==> src/rtl/la_capture_ctrl_if.sv <==
// Logic-analyser capture controller bundle: sample strobe, capture control,
// RAM write port and capture result signals.
// master: the side that drives samples/commands and reads results.
// slave : the capture controller itself.
interface la_capture_ctrl_if #(
  parameter int AW = 17
);
  logic          sample_en;
  logic          arm;
  logic          abort;
  logic          trig_hit;
  logic [AW-1:0] pretrig_len;

  logic [AW-1:0] wr_addr;
  logic          wren;
  logic          busy;
  logic          done;
  logic [AW-1:0] trig_addr;
  logic [AW-1:0] start_addr;
  logic          timed_out;

  modport master (
    output sample_en, arm, abort, trig_hit, pretrig_len,
    input  wr_addr, wren, busy, done, trig_addr, start_addr, timed_out
  );

  modport slave (
    input  sample_en, arm, abort, trig_hit, pretrig_len,
    output wr_addr, wren, busy, done, trig_addr, start_addr, timed_out
  );
endinterface

==> src/rtl/la_capture_ctrl.sv <==
// Logic-analyser capture controller.
// Fills a circular sample RAM of 2^AW entries: pretrig_len samples before
// the trigger, the trigger sample, and the rest of the buffer after it.
// Optional macro LA_TIMEOUT_EN: forces a trigger after TIMEOUT_CYC cycles
// spent waiting for one, and reports it on timed_out.
//
//   state     | meaning
//   ----------+---------------------------------------------------
//   IDLE      | no capture; RAM untouched
//   PRE       | filling the pre-trigger history, trig_hit ignored
//   WAIT_TRIG | circular writes, waiting for a qualified trigger
//   POST      | filling the remainder of the buffer after trigger
//   DONE      | capture complete; addresses held until next arm
module la_capture_ctrl #(
  parameter int          AW          = 17,
  parameter logic [23:0] TIMEOUT_CYC = 24'd5000000
) (
  input logic          clk_50M,
  input logic          rst,
  la_capture_ctrl_if.slave bus
);

  typedef enum logic [2:0] {
    S_IDLE,
    S_PRE,
    S_WAIT_TRIG,
    S_POST,
    S_DONE
  } state_t;

  state_t        state_q;
  logic [AW-1:0] wr_addr_q;
  logic [AW-1:0] trig_addr_q;
  logic [AW-1:0] start_addr_q;
  logic [AW-1:0] plen_q;
  logic [AW-1:0] pre_cnt_q;
  logic [AW-1:0] post_cnt_q;
  logic          busy_q;
  logic          done_q;

  logic          active;
  logic          wr_en;
  logic          force_hit;
  logic          hit_eff;
  logic [AW-1:0] post_load;
  logic          arm_ok;

  // Writes are gated by reset so the reset cycle never touches the RAM.
  assign active    = (state_q == S_PRE) || (state_q == S_WAIT_TRIG) || (state_q == S_POST);
  assign wr_en     = bus.sample_en & active & ~rst;
  assign post_load = {AW{1'b1}} - plen_q;
  assign hit_eff   = bus.trig_hit | force_hit;
  assign arm_ok    = bus.arm & ~bus.abort & ((state_q == S_IDLE) || (state_q == S_DONE));

`ifdef LA_TIMEOUT_EN
  logic [23:0] to_cnt_q;
  logic        to_reached;
  logic        timed_out_q;

  // Saturates at the terminal value so a late write still sees the timeout.
  assign to_reached = (to_cnt_q == TIMEOUT_CYC - 24'd1);
  assign force_hit  = to_reached;

  // Wait-time counter: zero outside WAIT_TRIG, counts every cycle inside it.
  always_ff @(posedge clk_50M) begin
    if (rst) begin
      to_cnt_q <= '0;
    end else if (state_q != S_WAIT_TRIG) begin
      to_cnt_q <= '0;
    end else if (!to_reached) begin
      to_cnt_q <= to_cnt_q + 24'd1;
    end
  end

  // Sticky forced-trigger flag; abort leaves it alone, arm clears it.
  always_ff @(posedge clk_50M) begin
    if (rst) begin
      timed_out_q <= 1'b0;
    end else if (arm_ok) begin
      timed_out_q <= 1'b0;
    end else if (!bus.abort && state_q == S_WAIT_TRIG && wr_en && to_reached && !bus.trig_hit) begin
      timed_out_q <= 1'b1;
    end
  end

  assign bus.timed_out = timed_out_q;
`else
  assign force_hit     = 1'b0;
  assign bus.timed_out = 1'b0;
`endif

  // Capture FSM with its address pointers, counters and status flags.
  always_ff @(posedge clk_50M) begin
    if (rst) begin
      state_q      <= S_IDLE;
      wr_addr_q    <= '0;
      trig_addr_q  <= '0;
      start_addr_q <= '0;
      plen_q       <= '0;
      pre_cnt_q    <= '0;
      post_cnt_q   <= '0;
      busy_q       <= 1'b0;
      done_q       <= 1'b0;
    end else if (bus.abort) begin
      state_q <= S_IDLE;
      busy_q  <= 1'b0;
      done_q  <= 1'b0;
    end else begin
      if (wr_en) begin
        wr_addr_q <= wr_addr_q + AW'(1);
      end
      case (state_q)
        S_IDLE, S_DONE: begin
          if (bus.arm) begin
            plen_q    <= bus.pretrig_len;
            pre_cnt_q <= bus.pretrig_len;
            wr_addr_q <= '0;
            done_q    <= 1'b0;
            busy_q    <= 1'b1;
            state_q   <= (bus.pretrig_len != '0) ? S_PRE : S_WAIT_TRIG;
          end
        end
        S_PRE: begin
          if (wr_en) begin
            pre_cnt_q <= pre_cnt_q - AW'(1);
            if (pre_cnt_q == AW'(1)) begin
              state_q <= S_WAIT_TRIG;
            end
          end
        end
        S_WAIT_TRIG: begin
          if (wr_en && hit_eff) begin
            trig_addr_q  <= wr_addr_q;
            start_addr_q <= wr_addr_q - plen_q;
            post_cnt_q   <= post_load;
            // A full-buffer pre-trigger leaves no post samples to take.
            if (post_load == '0) begin
              state_q <= S_DONE;
              busy_q  <= 1'b0;
              done_q  <= 1'b1;
            end else begin
              state_q <= S_POST;
            end
          end
        end
        S_POST: begin
          if (wr_en) begin
            post_cnt_q <= post_cnt_q - AW'(1);
            if (post_cnt_q == AW'(1)) begin
              state_q <= S_DONE;
              busy_q  <= 1'b0;
              done_q  <= 1'b1;
            end
          end
        end
        default: begin
          state_q <= S_IDLE;
          busy_q  <= 1'b0;
          done_q  <= 1'b0;
        end
      endcase
    end
  end

  assign bus.wr_addr    = wr_addr_q;
  assign bus.wren       = wr_en;
  assign bus.busy       = busy_q;
  assign bus.done       = done_q;
  assign bus.trig_addr  = trig_addr_q;
  assign bus.start_addr = start_addr_q;

endmodule

==> src/flat_wrapper.sv <==
// flat-port wrapper written by rule: the top's interface ports become plain ports
module la_capture_ctrl_flat 
#(
  parameter int          AW          = 17,
  parameter logic [23:0] TIMEOUT_CYC = 24'd5000000
)
  (clk_50M, rst, bus_sample_en, bus_arm, bus_abort, bus_trig_hit, bus_pretrig_len, bus_wr_addr, bus_wren, bus_busy, bus_done, bus_trig_addr, bus_start_addr, bus_timed_out);
  la_capture_ctrl_if #(.AW(AW)) bus_i ();
  input logic clk_50M;
  input logic rst;
  input wire logic [$bits(bus_i.sample_en)-1:0] bus_sample_en;
  input wire logic [$bits(bus_i.arm)-1:0] bus_arm;
  input wire logic [$bits(bus_i.abort)-1:0] bus_abort;
  input wire logic [$bits(bus_i.trig_hit)-1:0] bus_trig_hit;
  input wire logic [$bits(bus_i.pretrig_len)-1:0] bus_pretrig_len;
  output wire logic [$bits(bus_i.wr_addr)-1:0] bus_wr_addr;
  output wire logic [$bits(bus_i.wren)-1:0] bus_wren;
  output wire logic [$bits(bus_i.busy)-1:0] bus_busy;
  output wire logic [$bits(bus_i.done)-1:0] bus_done;
  output wire logic [$bits(bus_i.trig_addr)-1:0] bus_trig_addr;
  output wire logic [$bits(bus_i.start_addr)-1:0] bus_start_addr;
  output wire logic [$bits(bus_i.timed_out)-1:0] bus_timed_out;
  assign bus_i.sample_en = bus_sample_en;
  assign bus_i.arm = bus_arm;
  assign bus_i.abort = bus_abort;
  assign bus_i.trig_hit = bus_trig_hit;
  assign bus_i.pretrig_len = bus_pretrig_len;
  assign bus_wr_addr = bus_i.wr_addr;
  assign bus_wren = bus_i.wren;
  assign bus_busy = bus_i.busy;
  assign bus_done = bus_i.done;
  assign bus_trig_addr = bus_i.trig_addr;
  assign bus_start_addr = bus_i.start_addr;
  assign bus_timed_out = bus_i.timed_out;
  la_capture_ctrl #(.AW(AW), .TIMEOUT_CYC(TIMEOUT_CYC)) u_core (.clk_50M(clk_50M), .rst(rst), .bus(bus_i));
endmodule
==> config.mk <==
export PLATFORM = ihp-sg13g2
export DESIGN_NAME = la_capture_ctrl_flat
export DESIGN_NICKNAME = d
export VERILOG_FILES = /design/src/rtl/la_capture_ctrl_if.sv /design/src/rtl/la_capture_ctrl.sv /design/src/flat_wrapper.sv
export SDC_FILE = /design/constraint.sdc
export NUM_CORES = 1
export LEC_CHECK = 0
export ABC_AREA = 1
export BUFFER_PORTS_ARGS = -buffer_cell sg13g2_buf_1
export CAP_MARGIN = 20
export CORE_UTILIZATION = 53
export DETAILED_ROUTE_END_ITERATION = 10
export PLACE_DENSITY = 0.75
export SLEW_MARGIN = 30
export SYNTH_ARGS = -nofsm -noshare
export SYNTH_HDL_FRONTEND = slang
export SYNTH_SLANG_ARGS = --single-unit
==> constraint.sdc <==
create_clock -name clk_50M -period 2.2 [get_ports clk_50M]
set_input_delay 0.44 -clock clk_50M [delete_from_list [all_inputs] [get_ports clk_50M]]
set_output_delay 0.44 -clock clk_50M [all_outputs]
set_load 0.05 [all_outputs]
==> metrics.log <==
[metrics] count of antenna-violating nets left after detailed routing: 0
[metrics] TritonCTS clock tree: built
[metrics] Metal2 Routed Length: between 10 and 15 mm
[metrics] CTS H-tree lvls: 4
[metrics] most used cells in the layout excluding fill and tap cells: 140 x sg13g2_buf_1, 108 x sg13g2_o21ai_1, 107 x sg13g2_a21oi_1, 107 x sg13g2_dfrbpq_1, 107 x sg13g2_tiehi
[metrics] area growth from synthesis to layout: 22.65%
[metrics] type of element capturing the critical path: flip-flop
[metrics] number of cells on the worst reg-to-reg path: 18
[metrics] Worst setup startpoint: rst
[metrics] sequence of cells on the critical path: buf_1 > buf_8 > inv_16 > nand2_2 > nor3_2 > nand2_2 > nor2_2 > nand2_2 > nor2_2 > nand2_2 > nor2_2 > nand2_2 > nor2_2 > nand2_2 > nor2_2 > nand2_2 > nor2_2 > nand2_2 > nor2_2 > nand2_2 > nor2_2 > nand2_2 > o21ai_1 > a21oi_1
[metrics] maximum capacitance violations: 0
[metrics] crit path kind: primary input to flip-flop
[metrics] clock-pin slew on the worst setup and hold paths: ~30 ps
[metrics] maximum buffer depth of the clock tree: 2
[metrics] core outline area: a little under 20,000 um^2
[metrics] pwr dens: approximately 370 nW/um^2
[metrics] leakage power figure: approximately 470 nW
[metrics] type of element launching the critical path: primary input
[metrics] number of global-route vias before repair: ~5,700
[metrics] source of the worst hold timing path: u_core.bus.done
[metrics] vertical extent of the die: around 180 um
[metrics] Post-Synthesis Cells: roughly 770
[metrics] final instance area: 13,210 um^2
[metrics] post-route total power: roughly 5 mW
[metrics] Reg-to-Reg Start: u_core.pre_cnt_q[1]
[metrics] global-route wire length before repair: 35.18 mm
[metrics] Hold Violations, Final: 0
[metrics] total number of vias: 5,674
[metrics] Final #Nets: around 1,000
[metrics] syn avg cell area: between 10 and 15 um^2
[metrics] worst reg2reg setup slack: between 200 and 300 ps
[metrics] final core occ: approximately two thirds
[metrics] Max stage delay cell, worst path: sg13g2_nor2_2
[metrics] global-route usage over all layers: 9.587%
[metrics] storage element area: roughly 5200 um^2
[metrics] share of synthesized area occupied by flip-flops and latches: 48.65%
[metrics] Crit Reg-Reg Endpoint: u_core.pre_cnt_q[15]
[metrics] Critical Path Sink: u_core.bus.wr_addr[16]
[metrics] status: finished with violations
[metrics] largest fanout on the critical path: 4
[metrics] fin crit share: between 80% and 90%
[metrics] Setup Skew: about 10 ps
[metrics] number of well-tap cells placed: 0
[metrics] floorplan die area: about 32,000 um^2
[metrics] dpl hpwl: 17.62 mm
[metrics] worst slew pin tran: between 300 and 400 ps
[metrics] critical path depth in cells: 24
[metrics] required time of the critical path: 2370 ps
[metrics] yosys warns: 1
[metrics] pin count of the biggest net entering global routing: 17
[metrics] count of state elements after synthesis: 107
[metrics] final-report max-slew violation count: 0
[metrics] vias per std cell: roughly 5.6
[metrics] worst rel slew slack: 87.35%
[metrics] critical path data arrival time: 2130 ps
[metrics] die extent in x: between 150 and 200 um
[metrics] wire length after detailed routing: 21.75 mm
[metrics] Main synth FF type: sg13g2_dfrbpq_1
[metrics] number of buffers added by the clock tree synthesis step: 17
[metrics] hold_buf cts: 0
[metrics] hold slack: roughly 300 ps
[metrics] amount of wire on Metal4 after detailed routing: roughly 760 um
[metrics] IO Pins: 78
[metrics] clock latency of the later-clocked register in the worst-skew pair: around 300 ps
[metrics] min Tclk post-route: around 2000 ps
[metrics] pins over their fanout limit: 1
[metrics] filler cell count: between 1,000 and 1,500
[metrics] type of the most critical hold path: flip-flop to flip-flop
[metrics] starting density of the core: between 50% and 60%
[metrics] DR DRC count: 0
[metrics] highest achievable clock rate: roughly 500 MHz
[metrics] failing checks: max-fanout violations
[metrics] fraction of final layout cells with drive strength greater than 1: about 5.4%
[metrics] Initial DRC Count: approximately 320
[metrics] IO Port Bufs: between 70 and 80
[metrics] cell with the most instances on the worst path: sg13g2_nand2_2
[metrics] total area of multi-input combinational cells: about 4700 um^2
[metrics] Final Wtd Congestion: about 0.5
[metrics] diode insertion count for antenna repair: 0
[metrics] IR Drop Worst-Case VDD: ~0.0097 V
[metrics] wire length on Metal3: around 10 mm
[metrics] clock root cell: sg13g2_buf_8
[metrics] post-synthesis instance area: 10,770 um^2
[metrics] Initial DRT Pass Iterations: 4
[metrics] most common cell after layout, fill and taps aside: sg13g2_buf_1
[metrics] combined buffer and inverter count along the critical path: 3
[metrics] distinct cell type count of the synthesized netlist: 27
[metrics] count of standard-cell rows: 37
[metrics] CP delay by family, top: simple AND/OR/NAND/NOR gates
[metrics] delay contributed by the slowest stage of the critical path: 110 ps
[metrics] area after detailed placement: 12,410 um^2
[metrics] initial antenna violation count: 0
[metrics] TritonCTS sink count: 107
[metrics] post-DR wirelength/cell: roughly 22 um
[metrics] remaining global-route overflow: 0
[metrics] total of endpoints with negative setup slack in the final report: 0
## where the power goes
group	total, mW	internal, mW	switching [mW]
Combinational	0.468	0.151	0.318
Clock	1.66	1.09	0.563
Sequential	2.79	2.73	0.0535
Total	4.91	3.98	0.934
## cells in the mapped netlist (7+ instances only)
library cell | count | area, um^2
sg13g2_a22oi_1 | 12 | 130.2
sg13g2_nand3_1 | 18 | 163.3
sg13g2_nor2_2 | 9 | 97.98
sg13g2_nor4_1 | 10 | 108.9
sg13g2_a221oi_1 | 9 | 130.6
sg13g2_nor3_1 | 35 | 317.5
sg13g2_nand2_1 | 71 | 515.3
sg13g2_a21oi_1 | 108 | 979.8
sg13g2_buf_1 | 36 | 261.3
sg13g2_inv_1 | 101 | 549.8
sg13g2_dfrbpq_1 | 107 | 5242
sg13g2_o21ai_1 | 108 | 979.8
sg13g2_nor2_1 | 77 | 558.8
sg13g2_nand2_2 | 10 | 108.9
sg13g2_nand4_1 | 7 | 76.20
sg13g2_xnor2_1 | 14 | 203.2
sg13g2_nand2b_1 | 17 | 154.2
## metrics by stage
step / cells / setup TNS (ps) / setup WS (ps)
after global placement: 979 / 0 / 25.77
after CTS: 1004 / 0 / 216.4
final: 1005 / 0 / 239.5
after floorplan: 871 / -104.8 / -79.46
after detailed placement: 982 / -17.36 / -17.36
after global routing: 1005 / -8.795 / -8.795
## how the worst min path moves through the flow
stage,slack [ps],cells after the start,endpoint
floorplan,270,2,u_core.post_cnt_q[15]
global placement,280,2,u_core.post_cnt_q[15]
detailed placement,290,2,u_core.post_cnt_q[15]
CTS,300,2,u_core.post_cnt_q[15]
global route,320,2,u_core.bus.done
finish,300,2,u_core.bus.done
## layout make-up
type                       instances  area share (%)
tie                              108           5.932
clock inverter                     5          0.2060
timing repair buffer             148           8.499
multi-input combinational        518           35.58
inverter                         102           4.449
clock buffer                      17           5.671
sequential                       107           39.67
## logic make-up (layout without fill, tap and decap cells)
group / Yosys count / count (layout) / synth area share [%]
AO/OA/AOI/OAI: 239 / 239 / 20.85
XOR/XNOR: 16 / 16 / 2.156
buffers and inverters: 138 / 272 / 7.697
flip-flops: 107 / 107 / 48.65
other: 2 / 108 / 0.1347
AND/OR/NAND/NOR: 263 / 263 / 20.51
## worst register-to-register path, delay by kind of cell (launching register included)
kind                   cells  stage delay (ps)
DFF                        1              210
and+or+nand+nor           10              910
buffers and inverters      5              320
AOI/OAI and AO/OA          3              350
## sequential cells by signal (all words and copies together) (netlist names)
register	count
u_core.bus.start_addr	17
u_core.bus.trig_addr	17
u_core.bus.wr_addr	17
u_core.plen_q	17
u_core.post_cnt_q	17
u_core.pre_cnt_q	17
u_core.state_q	3
u_core.bus.busy	1
u_core.bus.done	1
## routing by layer
layer | up-vias | share of wire [%] | track usage [%]
Metal1 | 3020 | - | -
Metal2 | 2511 | 51 | 24.13
Metal3 | 141 | 45 | 15.13
Metal4 | 2 | 3.5 | 0.02873
Metal5 | - | 0.018 | 0
## timing repair
action / 4_1_cts / 5_1_grt
resized for setup: 0 / 6
setup buffers: 0 / 1
setup endpoints to repair: 0 / 3
hold endpoints to repair: 0 / 0
(Power assumes the default switching activity.)
